`src/rtl/dot_product_pkg.sv`:
```
// Shared types and defaults for the dot-product sequencer.
package dot_product_pkg;

  localparam int unsigned DEF_DEPTH = 4;
  localparam int unsigned DEF_LEN_W = 8;
  localparam int unsigned DEF_ACC_W = 32;
  localparam int unsigned PROD_W    = 17;

  typedef enum logic [1:0] {
    StIdle,
    StRun,
    StDrain,
    StDone
  } state_e;

  // A sum of DEPTH byte products needs 16 + clog2(DEPTH) bits; never go below PROD_W.
  function automatic int unsigned sum_w(input int unsigned depth);
    int unsigned w;
    w = 16 + $clog2(depth);
    return (w > PROD_W) ? w : PROD_W;
  endfunction

endpackage

```
`src/rtl/dot_product_parallel.sv`:
```
// Combinational sum of DEPTH unsigned byte-by-byte products.
module dot_product_parallel #(
  parameter int unsigned DEPTH = dot_product_pkg::DEF_DEPTH,
  parameter int unsigned SUM_W = dot_product_pkg::sum_w(DEPTH)
) (
  input  logic [8*DEPTH-1:0] i_a_vec,
  input  logic [8*DEPTH-1:0] i_b_vec,
  output logic [SUM_W-1:0]   o_sum
);

  always_comb begin
    o_sum = '0;
    for (int i = 0; i < DEPTH; i++) begin
      o_sum = o_sum + SUM_W'(i_a_vec[8*i +: 8]) * SUM_W'(i_b_vec[8*i +: 8]);
    end
  end

endmodule

```
`src/rtl/dot_product_sequencer.sv`:
```
// Two-stage chunked dot-product sequencer (product-sum register, then accumulator).
// Define DOT_PRODUCT_SEQ_SAT_EN to saturate the accumulator on overflow instead of wrapping.
module dot_product_sequencer
  import dot_product_pkg::*;
#(
  parameter int unsigned DEPTH = DEF_DEPTH,
  parameter int unsigned LEN_W = DEF_LEN_W,
  parameter int unsigned ACC_W = DEF_ACC_W
) (
  input  logic               clk,
  input  logic               rst_n,
  input  logic               start,
  input  logic [LEN_W-1:0]   len,
  input  logic               in_valid,
  output logic               in_ready,
  input  logic [8*DEPTH-1:0] a_vec,
  input  logic [8*DEPTH-1:0] b_vec,
  output logic               res_valid,
  input  logic               res_ready,
  output logic [ACC_W-1:0]   res,
  output logic               ovf,
  output logic               busy
);

  localparam int unsigned SUM_W = sum_w(DEPTH);

  state_e             r_state;
  state_e             w_state_nxt;
  logic [LEN_W-1:0]   r_rem;
  logic [SUM_W-1:0]   r_p;
  logic               r_p_vld;
  logic [ACC_W-1:0]   r_acc;
  logic               r_ovf;

  logic [SUM_W-1:0]   w_sum;
  logic               w_start;
  logic               w_xfer;
  logic [ACC_W:0]     w_acc_sum;
  logic               w_carry;
  logic [ACC_W-1:0]   w_acc_nxt;

  dot_product_parallel #(
    .DEPTH (DEPTH),
    .SUM_W (SUM_W)
  ) u_parallel (
    .i_a_vec (a_vec),
    .i_b_vec (b_vec),
    .o_sum   (w_sum)
  );

  always_comb begin
    w_start   = (r_state == StIdle) && start;
    in_ready  = (r_state == StRun) && (r_rem != '0);
    w_xfer    = in_valid && in_ready;
    w_acc_sum = {1'b0, r_acc} + (ACC_W + 1)'(r_p);
    w_carry   = w_acc_sum[ACC_W];
`ifdef DOT_PRODUCT_SEQ_SAT_EN
    w_acc_nxt = w_carry ? '1 : w_acc_sum[ACC_W-1:0];
`else
    w_acc_nxt = w_acc_sum[ACC_W-1:0];
`endif
  end

  always_comb begin
    w_state_nxt = r_state;
    unique case (r_state)
      StIdle:  if (start) w_state_nxt = (len == '0) ? StDone : StRun;
      StRun:   if (w_xfer && (r_rem == LEN_W'(1))) w_state_nxt = StDrain;
      // Leave only after the final product has been folded into acc.
      StDrain: if (!r_p_vld) w_state_nxt = StDone;
      StDone:  if (res_ready) w_state_nxt = StIdle;
      default: w_state_nxt = StIdle;
    endcase
  end

  always_ff @(posedge clk or negedge rst_n) begin
    if (!rst_n) begin
      r_state <= StIdle;
    end else begin
      r_state <= w_state_nxt;
    end
  end

  always_ff @(posedge clk or negedge rst_n) begin
    if (!rst_n) begin
      r_rem   <= '0;
      r_p     <= '0;
      r_p_vld <= 1'b0;
      r_acc   <= '0;
      r_ovf   <= 1'b0;
    end else begin
      if (w_start) begin
        r_rem <= len;
        r_acc <= '0;
        r_ovf <= 1'b0;
      end else begin
        if (w_xfer) r_rem <= r_rem - LEN_W'(1);
        if (r_p_vld) begin
          r_acc <= w_acc_nxt;
          if (w_carry) r_ovf <= 1'b1;
        end
      end
      r_p_vld <= w_xfer;
      if (w_xfer) r_p <= w_sum;
    end
  end

  assign res       = r_acc;
  assign ovf       = r_ovf;
  assign res_valid = (r_state == StDone);
  assign busy      = (r_state != StIdle);

endmodule

```
`config.mk`:
```
export PLATFORM = ihp-sg13g2
export DESIGN_NAME = dot_product_sequencer
export DESIGN_NICKNAME = d
export VERILOG_FILES = /design/src/rtl/dot_product_pkg.sv /design/src/rtl/dot_product_parallel.sv /design/src/rtl/dot_product_sequencer.sv
export SDC_FILE = /design/constraint.sdc
export NUM_CORES = 1
export LEC_CHECK = 0
export BUFFER_PORTS_ARGS = -buffer_cell sg13g2_buf_2
export CAP_MARGIN = 15
export CORE_MARGIN = 20
export CORE_UTILIZATION = 42
export CTS_BUF_LIST = sg13g2_buf_8
export CTS_CLUSTER_SIZE = 7
export DETAILED_ROUTE_END_ITERATION = 10
export SLEW_MARGIN = 20
export SYNTH_ARGS = -nofsm -noshare
export SYNTH_HDL_FRONTEND = slang
export SYNTH_HIERARCHICAL = 1
export SYNTH_SLANG_ARGS = --single-unit
```
`constraint.sdc`:
```
create_clock -name clk -period 6.15 [get_ports clk]
set_input_delay 1.23 -clock clk [delete_from_list [all_inputs] [get_ports clk]]
set_output_delay 1.23 -clock clk [all_outputs]
set_load 0.01 [all_outputs]
```
==> impl_metrics.py, run 1 <==
metrics = {
    "cts": {
        "cts_hold_buf": 0,
        "cts_buffers": 17,
        "clkTransAtPathRegs_ns": 0.03,
        "clkLatencyLatePin_ns": 0.22,
        "postCtsSetupBuffers": 0,
        "cts_tree": "done",
        "htree_levels": 4,
        "cts_resized": 0,
        "clockRootBuffer": "buf_8",
        "cts_sinks": 62,
        "clock_path_buffers": 2,
    },
    "cells_and_area": {
        "final_cell_mix": "nand2_1 (418), xnor2_1 (340), o21ai_1 (263)",
        "syn2layout_area_growth_pct": -0.308,
        "final_cells": 2666,
        "seqCellArea_sq_um": 3040,
        "multi_input_area_sq_um": 23400,
        "n_antenna_cell": 0,
        "final_nets": 2743,
        "nFillCells": 4575,
        "final_common_cell": "nand2_1",
        "drive_above_1_share_pct": 5.89,
    },
    "route": {
        "wl_mm": 60.5,
        "drc": 0,
        "routed-via-count": 16900,
        "via_per_inst": 6.34,
        "drtIter0Drc": 898,
        "firstDrtPassIters": 5,
        "ant_nets": 0,
        "wl_per_cell_um": 22.7,
    },
    "synthesis": {
        "synth_comb_area_leader": "simple AND/OR/NAND/NOR gates",
        "synth_compound_area_share_pct": 20.4,
        "synthCells": 2615,
        "seq_area_frac_synth_pct": 10.3,
        "ys_types": 38,
        "muxShareOfSynthArea_pct": 1.66,
        "syn_avg_cell_area_sq_um": 11.3,
        "yosys.area_share.simple_pct": 32.2,
        "netlist_area_sq_um": 29500,
        "yosys_warnings": 4,
        "synth-seq-cells": 62,
        "synth_ff_type": "dfrbpq_1",
        "synth_xor_area_share_pct": 25.2,
        "syn_nets": 2692,
    },
    "setup_path": {
        "crit_cells": 26,
        "path_delay_family": "XOR/XNOR gates",
        "reg2reg_setup_slack_ns": 3.65,
        "critPathMaxStageDelay_ns": 0.45,
        "end_kind": "flop",
        "crit_path_max_fanout": 8,
        "ff2ff_path_depth": 13,
        "crit_buf_inv": 3,
        "critical-path-slowest-cell": "a221oi_1",
        "crit_arrival_ns": 5.62,
        "rr_startpoint": "res[5]",
        "critPathRequiredTime_ns": 6.25,
        "crit_top_cell": "xnor2_1",
        "r2r_end": "res[31]",
        "cp-start-kind": "primary input",
        "path_class": "in -> reg",
        "crit_end": "r_p[15]",
        "startpoint": "a_vec[0]",
    },
    "timing": {
        "tightestPinTransition_ns": 0.478,
        "hold_violations": 0,
        "clock.fmax_mhz": 181,
        "worst_clock_skew_ns": 0.00393,
        "drv_fanout": 1,
        "min_period_ns": 5.51,
        "period_share_pct": 89.6,
        "slew_headroom_pct": 81.0,
        "rsz0062_at_grt": "no",
        "setup_violations": 0,
        "finalSetupTns_ns": 0,
        "slew_viol_final": 0,
    },
    "grt": {
        "grt_pass1_vias": 15800,
        "globalRouteTotalUtil_pct": 8.30,
        "antenna_found_initial": 0,
        "grt.overflow.total": 0,
        "metal4_usage_pct": 0.202,
        "gr-usage-metal3_pct": 12.3,
        "top_usage_layer": "Metal2",
        "grt_max_degree": 17,
        "metal2_usage_pct": 21.7,
        "grt_pass1_wl_mm": 96.7,
    },
    "flow_run": {
        "maxCapViolCount": 0,
    },
    "outcome": {
        "violations": "max-fanout violations",
        "outcome": "complete, but fails checks",
    },
    "floorplanning": {
        "core_region_area_sq_um": 69000,
        "design.portCount": 113,
        "placementRows": 69,
        "start_util_pct": 42.7,
        "tap_cells": 0,
        "die_y_um": 305,
        "dieArea_sq_um": 92900,
        "dieWidth_um": 305,
    },
    "placed_design": {
        "hpwl_mm": 52.1,
        "finalWeightedCongestion": 0.506,
        "io_buffers": 112,
        "dpl.cell_count": 2647,
    },
    "hold_path": {
        "hp-class": "reg -> reg",
    },
}
state kept, by name, summed over array words and instances, names as in the netlist:
| name | cells |
|---|---|
| ovf | 1 |
| r_p_vld | 1 |
| r_p | 18 |
| res | 32 |
| r_rem | 8 |
| r_state | 2 |
layout make-up:
class	instances	area share [%]
clock buffer	17	1.37
clock inverter	2	0.0371
inverter	70	1.30
multi-input combinational	2250	79.7
sequential	62	10.3
timing repair buffer	265	7.25
synth_stat cells, types with 2 or more instances:
cell type,n,share of area [%]
and4_1,12,0.59
nor4_1,6,0.22
a21o_1,79,3.4
nor2_2,2,0.074
buf_16,2,0.31
xnor2_1,340,17
a21oi_2,7,0.35
or2_1,56,1.7
o21ai_1,263,8.1
mux2_1,27,1.7
and2_1,86,2.6
a21oi_1,156,4.8
nand2_2,10,0.37
a22oi_1,72,2.7
or4_1,4,0.20
or3_1,20,0.86
nor3_2,2,0.11
nand3b_1,21,0.91
nand2_1,418,10
buf_8,26,2.1
nand2b_1,67,2.1
dfrbpq_1,62,10
buf_2,63,1.9
a221oi_1,22,1.1
nor2b_1,41,1.3
and3_1,15,0.65
nand3_1,67,2.1
nand2b_2,2,0.099
nand4_1,59,2.2
buf_4,45,2.2
buf_1,97,2.4
xor2_1,171,8.4
nor2_1,180,4.4
inv_1,69,1.3
nor3_1,43,1.3
cells by family (layout without fill, tap and decap cells):
group	Yosys count	in the layout
buffers and inverters	303	354
AOI/OAI and AO/OA	599	599
muxes	27	27
xor gates and xnor gates	511	511
DFF	62	62
and+or+nand+nor	1113	1113
worst reg2reg max path, delay by kind of cell, from the launching register on:
kind,cells,stage delay (ns)
buf+inv,4,0.57
simple gates,4,0.77
compound gates,4,0.66
flops,1,0.20
mux,1,0.18
metal layers:
metal	up-vias	share of wire (%)	routed length (um)
Metal2	7571	55	33100
Metal5	-	0.033	20
Metal1	8819	-	-
Metal4	8	4.3	2590
Metal3	492	41	24800
metrics by stage:
step | util [%] | instance area, sq um | hold WS [ns] | setup slack [ns]
global placement | 42.0 | 29000 | 0.297 | 0.624
global route | 42.6 | 29400 | 0.332 | 0.179
floorplan | - | 29500 | 0.280 | 1.50
CTS | 42.6 | 29400 | 0.314 | 0.657
detailed placement | 42.0 | 29000 | 0.308 | 0.429
finish | 42.6 | 29400 | 0.315 | 0.638
worst min-delay path by stage:
| stage | cells after the start | slack (ns) | start | end |
|---|---|---|---|---|
| 3_5_place_dp | 2 | 0.31 | r_rem[7] | r_rem[7] |
| 4_1_cts | 2 | 0.31 | r_rem[7] | r_rem[7] |
| 5_1_grt | 2 | 0.33 | r_rem[7] | r_rem[7] |
| 2_1_floorplan | 2 | 0.28 | r_rem[7] | r_rem[7] |
| 6_report | 2 | 0.31 | r_rem[7] | r_rem[7] |
| 3_3_place_gp | 2 | 0.30 | r_rem[7] | r_rem[7] |
Power of run 1 is left out: the tool's default activity adds up to more than one toggle a clock period on the data nets, which glitch-free logic cannot reach.
==> run 2: changes to the inputs <==
- CTS_CLUSTER_DIAMETER: not set -> 50
- PLACE_DENSITY_LB_ADDON: not set -> 0.2
==> run 2 against run 1 <==
- the run still ends with max-fanout violations unresolved
- cell count hardly changed
- first-iteration DRC count is 6.0% lower
- utilization hardly changed
- design area hardly changed
- fmax is 0.47% lower
- non-clock buffer count is 2 lower
- setup slack worse by 0.026 ns
- wire length is 0.46% higher
- register-to-register slack better by 0.24 ns
- largest cell class unchanged
==> impl_metrics.py, run 2 (synthesis results as in run 1) <==
metrics = {
    "timing": {
        "min_period_ns": 5.54,
        "finalSetupTns_ns": 0,
        "rsz0062_at_grt": "no",
        "period_share_pct": 90.0,
        "slew_headroom_pct": 79.7,
        "worst_clock_skew_ns": 0.00552,
        "slew_viol_final": 0,
        "drv_fanout": 1,
        "setup_violations": 0,
        "clock.fmax_mhz": 181,
        "tightestPinTransition_ns": 0.508,
        "hold_violations": 0,
    },
    "floorplanning": {
        "design.portCount": 113,
        "dieArea_sq_um": 92900,
        "placementRows": 69,
        "start_util_pct": 42.7,
        "core_region_area_sq_um": 69000,
        "tap_cells": 0,
        "dieWidth_um": 305,
        "die_y_um": 305,
    },
    "cells_and_area": {
        "n_antenna_cell": 0,
        "drive_above_1_share_pct": 5.86,
        "seqCellArea_sq_um": 3040,
        "syn2layout_area_growth_pct": -0.363,
        "multi_input_area_sq_um": 23400,
        "final_common_cell": "nand2_1",
        "largest_reg_flops": 32,
        "final_cell_mix": "nand2_1 (418), xnor2_1 (340), o21ai_1 (263)",
        "final_nets": 2741,
        "nFillCells": 4564,
    },
    "grt": {
        "antenna_found_initial": 0,
        "grt_max_degree": 17,
        "grt_pass1_wl_mm": 96.8,
        "grt.overflow.total": 0,
        "globalRouteTotalUtil_pct": 8.32,
        "grt_pass1_vias": 15800,
    },
    "cts": {
        "cts_tree": "done",
        "cts_buffers": 17,
        "postCtsSetupBuffers": 0,
        "clkLatencyLatePin_ns": 0.22,
        "clockRootBuffer": "buf_8",
        "cts_sinks": 62,
        "cts_resized": 0,
        "htree_levels": 4,
        "clkTransAtPathRegs_ns": 0.03,
        "clock_path_buffers": 2,
        "cts_hold_buf": 0,
    },
    "route": {
        "drtIter0Drc": 844,
        "wl_metal3_mm": 24.9,
        "wl_per_cell_um": 22.8,
        "routed-via-count": 16600,
        "via_per_inst": 6.25,
        "wl_metal2_mm": 33.2,
        "ant_nets": 0,
        "drc": 0,
        "wl_mm": 60.8,
        "metal4_length_mm": 2.60,
        "firstDrtPassIters": 5,
    },
    "setup_path": {
        "crit_arrival_ns": 5.64,
        "path_class": "in -> reg",
        "end_kind": "flop",
        "cp-start-kind": "primary input",
        "crit_path_max_fanout": 8,
        "critPathRequiredTime_ns": 6.25,
    },
    "placed_design": {
        "finalWeightedCongestion": 0.498,
        "io_buffers": 112,
        "hpwl_mm": 52.6,
    },
    "flow_run": {
        "maxCapViolCount": 0,
    },
    "outcome": {
        "outcome": "complete, but fails checks",
        "violations": "max-fanout violations",
    },
    "hold_path": {
        "hp-class": "reg -> reg",
    },
}
==> run 2: changes by cell type in the layout (fill, tap and decap cells not counted), sizes merged <==
cell,delta
buf,-2
==> run 2: final cells by class <==
class	count	share of cell area (%)
inverter	70	1.30
clock buffer	17	1.37
timing repair buffer	263	7.20
sequential	62	10.3
clock inverter	2	0.0371
multi-input combinational	2250	79.7
==> run 2: path summary, 6_finish.rpt <==
kind / from / to / slack [ns] / depth (start not counted)
setup / recovery: b_vec[17] / r_p[15] / 0.61 / 26
setup reg to reg: res[5] / res[27] / 3.89 / 12
max in group asynchronous: rst_n / r_p[4] / 3.91 / 5
min in group asynchronous: rst_n / ovf / 1.25 / 1
hold / removal: r_rem[7] / r_rem[7] / 0.31 / 2
hold reg to reg: r_rem[7] / r_rem[7] / 0.31 / 2
==> run 2: stage by stage <==
step / util, % / area [sq um] / std cells / hold WS, ns / setup WS (ns)
2_1_floorplan: - / 29500 / 2615 / 0.280 / 1.50
3_3_place_gp: 41.9 / 28900 / 2645 / 0.309 / 0.652
3_5_place_dp: 41.9 / 28900 / 2645 / 0.304 / 0.464
4_1_cts: 42.5 / 29300 / 2664 / 0.312 / 0.690
5_1_grt: 42.5 / 29300 / 2664 / 0.330 / 0.186
6_report: 42.5 / 29300 / 2664 / 0.308 / 0.612
==> run 2: worst max-delay path, cell delays in order <==
cell      delay [ns]
buf_2           0.08
buf_1           0.15
buf_1           0.20
nand2_1         0.13
xnor2_1         0.13
xnor2_1         0.12
xor2_1          0.28
mux2_1          0.24
and4_1          0.11
o21ai_1         0.17
a21oi_1         0.15
or2_1           0.14
xnor2_1         0.18
xor2_1          0.13
or3_1           0.18
a21oi_2         0.11
nand2b_2        0.13
a221oi_1        0.16
o21ai_1         0.18
nand3_1         0.15
a221oi_1        0.47
o21ai_1         0.22
a21o_1          0.15
a221oi_1        0.18
xnor2_1         0.15
mux2_1          0.12
==> run 2: per-layer routing <==
metal / GRT usage, % / part of all wire [%]
Metal4: 0.312 / 4.3
Metal2: 21.6 / 55
Metal5: 0 / 0.12
Metal3: 12.4 / 41
Power of run 2 is left out for the same reason.
==> run 3: changes to the inputs <==
- ABC_AREA: not set -> 1
- CORE_MARGIN: 20 -> 25
==> run 3 against run 2 <==
- count of clock-buffer cells in the layout stayed put
- the run still ends with max-fanout violations unresolved
- non-clock buffer count is 126 lower
- sequential share of layout area is 1.2 points higher
- fmax is 13% higher
- clock skew is 0.0024 ns lower
- utilization is 0.58 points higher
- design area is 11% lower
- hold slack worse by 0.012 ns
- flip-flop and latch count stayed put
- register-to-register slack better by 0.13 ns
- critical endpoint is now r_p[17]
==> impl_metrics.py, run 3 <==
metrics = {
    "floorplanning": {
        "design.portCount": 113,
        "dieArea_sq_um": 89100,
        "core_region_area_sq_um": 60900,
        "die_y_um": 299,
        "start_util_pct": 42.6,
        "dieWidth_um": 299,
        "tap_cells": 0,
        "placementRows": 65,
    },
    "cells_and_area": {
        "multi_input_area_sq_um": 19900,
        "syn2layout_area_growth_pct": 1.18,
        "drive_above_1_share_pct": 11.3,
        "n_antenna_cell": 0,
        "seqCellArea_sq_um": 3040,
        "final_nets": 2599,
        "final_common_cell": "nand2_1",
        "nFillCells": 4075,
        "final_cell_mix": "nand2_1 (501), inv_1 (302), xnor2_1 (279)",
        "largest_reg_flops": 32,
    },
    "setup_path": {
        "cp-start-kind": "primary input",
        "reg2reg_setup_slack_ns": 4.02,
        "crit_arrival_ns": 4.99,
        "crit_path_max_fanout": 8,
        "crit_top_cell": "nand2_2",
        "end_kind": "flop",
        "critPathMaxStageDelay_ns": 0.29,
        "path_class": "in -> reg",
        "critPathRequiredTime_ns": 6.26,
        "ff2ff_path_depth": 22,
        "r2r_end": "res[22]",
        "rr_startpoint": "r_p[0]",
        "critical-path-slowest-cell": "nand4_1",
    },
    "outcome": {
        "outcome": "complete, but fails checks",
        "violations": "max-fanout violations",
    },
    "synthesis": {
        "synth_top_area_share_pct": 15.6,
        "synthCells": 2452,
        "syn_nets": 2529,
        "synth-seq-cells": 62,
        "synth_top_area_cell": "xnor2_1",
        "netlist_area_sq_um": 25900,
        "seq_area_frac_synth_pct": 11.7,
        "yosys_warnings": 4,
        "syn_avg_cell_area_sq_um": 10.6,
        "synthTopCellsByCount": "nand2_1 (501), inv_1 (300), xnor2_1 (279)",
        "synth_ff_type": "dfrbpq_1",
        "synth.area.top_cells": "xnor2_1 (16%), nand2_1 (14%), dfrbpq_1 (12%)",
        "yosysMostFrequentCell": "nand2_1",
        "ys_types": 34,
    },
    "timing": {
        "finalSetupTns_ns": 0,
        "rsz0062_at_grt": "no",
        "min_period_ns": 4.88,
        "slew_viol_final": 0,
        "period_share_pct": 79.4,
        "clock.fmax_mhz": 205,
        "tightestPinTransition_ns": 0.508,
        "hold_violations": 0,
        "slew_headroom_pct": 79.7,
        "setup_violations": 0,
        "worst_clock_skew_ns": 0.00317,
        "drv_fanout": 1,
    },
    "cts": {
        "htree_levels": 4,
        "clkTransAtPathRegs_ns": 0.03,
        "cts_hold_buf": 0,
        "clock_path_buffers": 2,
        "clkLatencyLatePin_ns": 0.23,
        "cts_buffers": 17,
        "cts_sinks": 62,
        "cts_resized": 0,
        "clockRootBuffer": "buf_8",
        "postCtsSetupBuffers": 0,
        "cts_tree": "done",
    },
    "placed_design": {
        "hpwl_mm": 44.5,
        "finalWeightedCongestion": 0.511,
        "io_buffers": 112,
    },
    "flow_run": {
        "maxCapViolCount": 0,
    },
    "grt": {
        "globalRouteTotalUtil_pct": 7.50,
        "grt_pass1_wl_mm": 82.4,
        "grt.overflow.total": 0,
        "grt_pass1_vias": 13900,
        "grt_max_degree": 17,
        "antenna_found_initial": 0,
    },
    "route": {
        "firstDrtPassIters": 4,
        "drc": 0,
        "wl_mm": 50.8,
        "ant_nets": 0,
        "wl_per_cell_um": 20.1,
        "via_per_inst": 5.46,
        "routed-via-count": 13800,
        "drtIter0Drc": 565,
    },
    "hold_path": {
        "hold_depth": 2,
        "min-delay-start": "ovf",
        "hp-class": "reg -> reg",
        "holdPathEnd": "ovf",
    },
}
[run 3: worst max-delay path by stage]
stage                     startpoint      end  slack (ns)  cells past startpoint
after floorplan            b_vec[14]  r_p[15]        1.69                     28
after global placement     a_vec[10]  r_p[17]        1.13                     38
after detailed placement   a_vec[10]  r_p[17]        1.04                     38
after CTS                  a_vec[10]  r_p[17]        1.28                     38
after global routing       a_vec[10]  r_p[17]        0.77                     36
final                      a_vec[10]  r_p[17]        1.27                     38
[run 3: cell type report]
| class | count | area share, % |
|---|---|---|
| clock buffer | 17 | 1.53 |
| inverter | 308 | 6.44 |
| timing repair buffer | 137 | 4.56 |
| multi-input combinational | 1996 | 75.8 |
| sequential | 62 | 11.6 |
| clock inverter | 2 | 0.0415 |
[run 3: metrics by stage]
stage          setup slack, ns  std cells  area [sq um]  hold WS (ns)  util [%]
2_1_floorplan             1.69       2452         25900         0.272         -
3_3_place_gp              1.13       2503         25800         0.284      42.4
3_5_place_dp              1.04       2503         25800         0.290      42.4
4_1_cts                   1.28       2522         26200         0.298      43.1
5_1_grt                  0.771       2522         26200         0.315      43.1
6_report                  1.27       2522         26200         0.296      43.1
[run 3: critical path: cells and delay by family]
kind	cells	cell delay [ns]
buf+inv	2	0.26
mux	1	0.09
simple gates	27	2.08
compound gates	3	0.39
xor+xnor	5	0.93
[run 3: routing by layer]
layer | part of all wire (%) | track usage [%] | wire [um] | vias up
Metal1 | - | - | - | 7730
Metal2 | 55 | 18.2 | 28100 | 5935
Metal3 | 44 | 12.4 | 22200 | 108
Metal4 | 1.1 | 0 | 556 | 2
Metal5 | 0.018 | 0 | 9 | -
[run 3: cells by family after synthesis]
kind of cell	Yosys count	synth area share [%]
AOI/OAI and AO/OA	286	10.5
xor gates and xnor gates	455	25.5
buffers and inverters	394	11.5
DFF	62	11.7
muxes	14	0.979
and+or+nand+nor	1241	39.8
Power of run 3 is left out for the same reason.
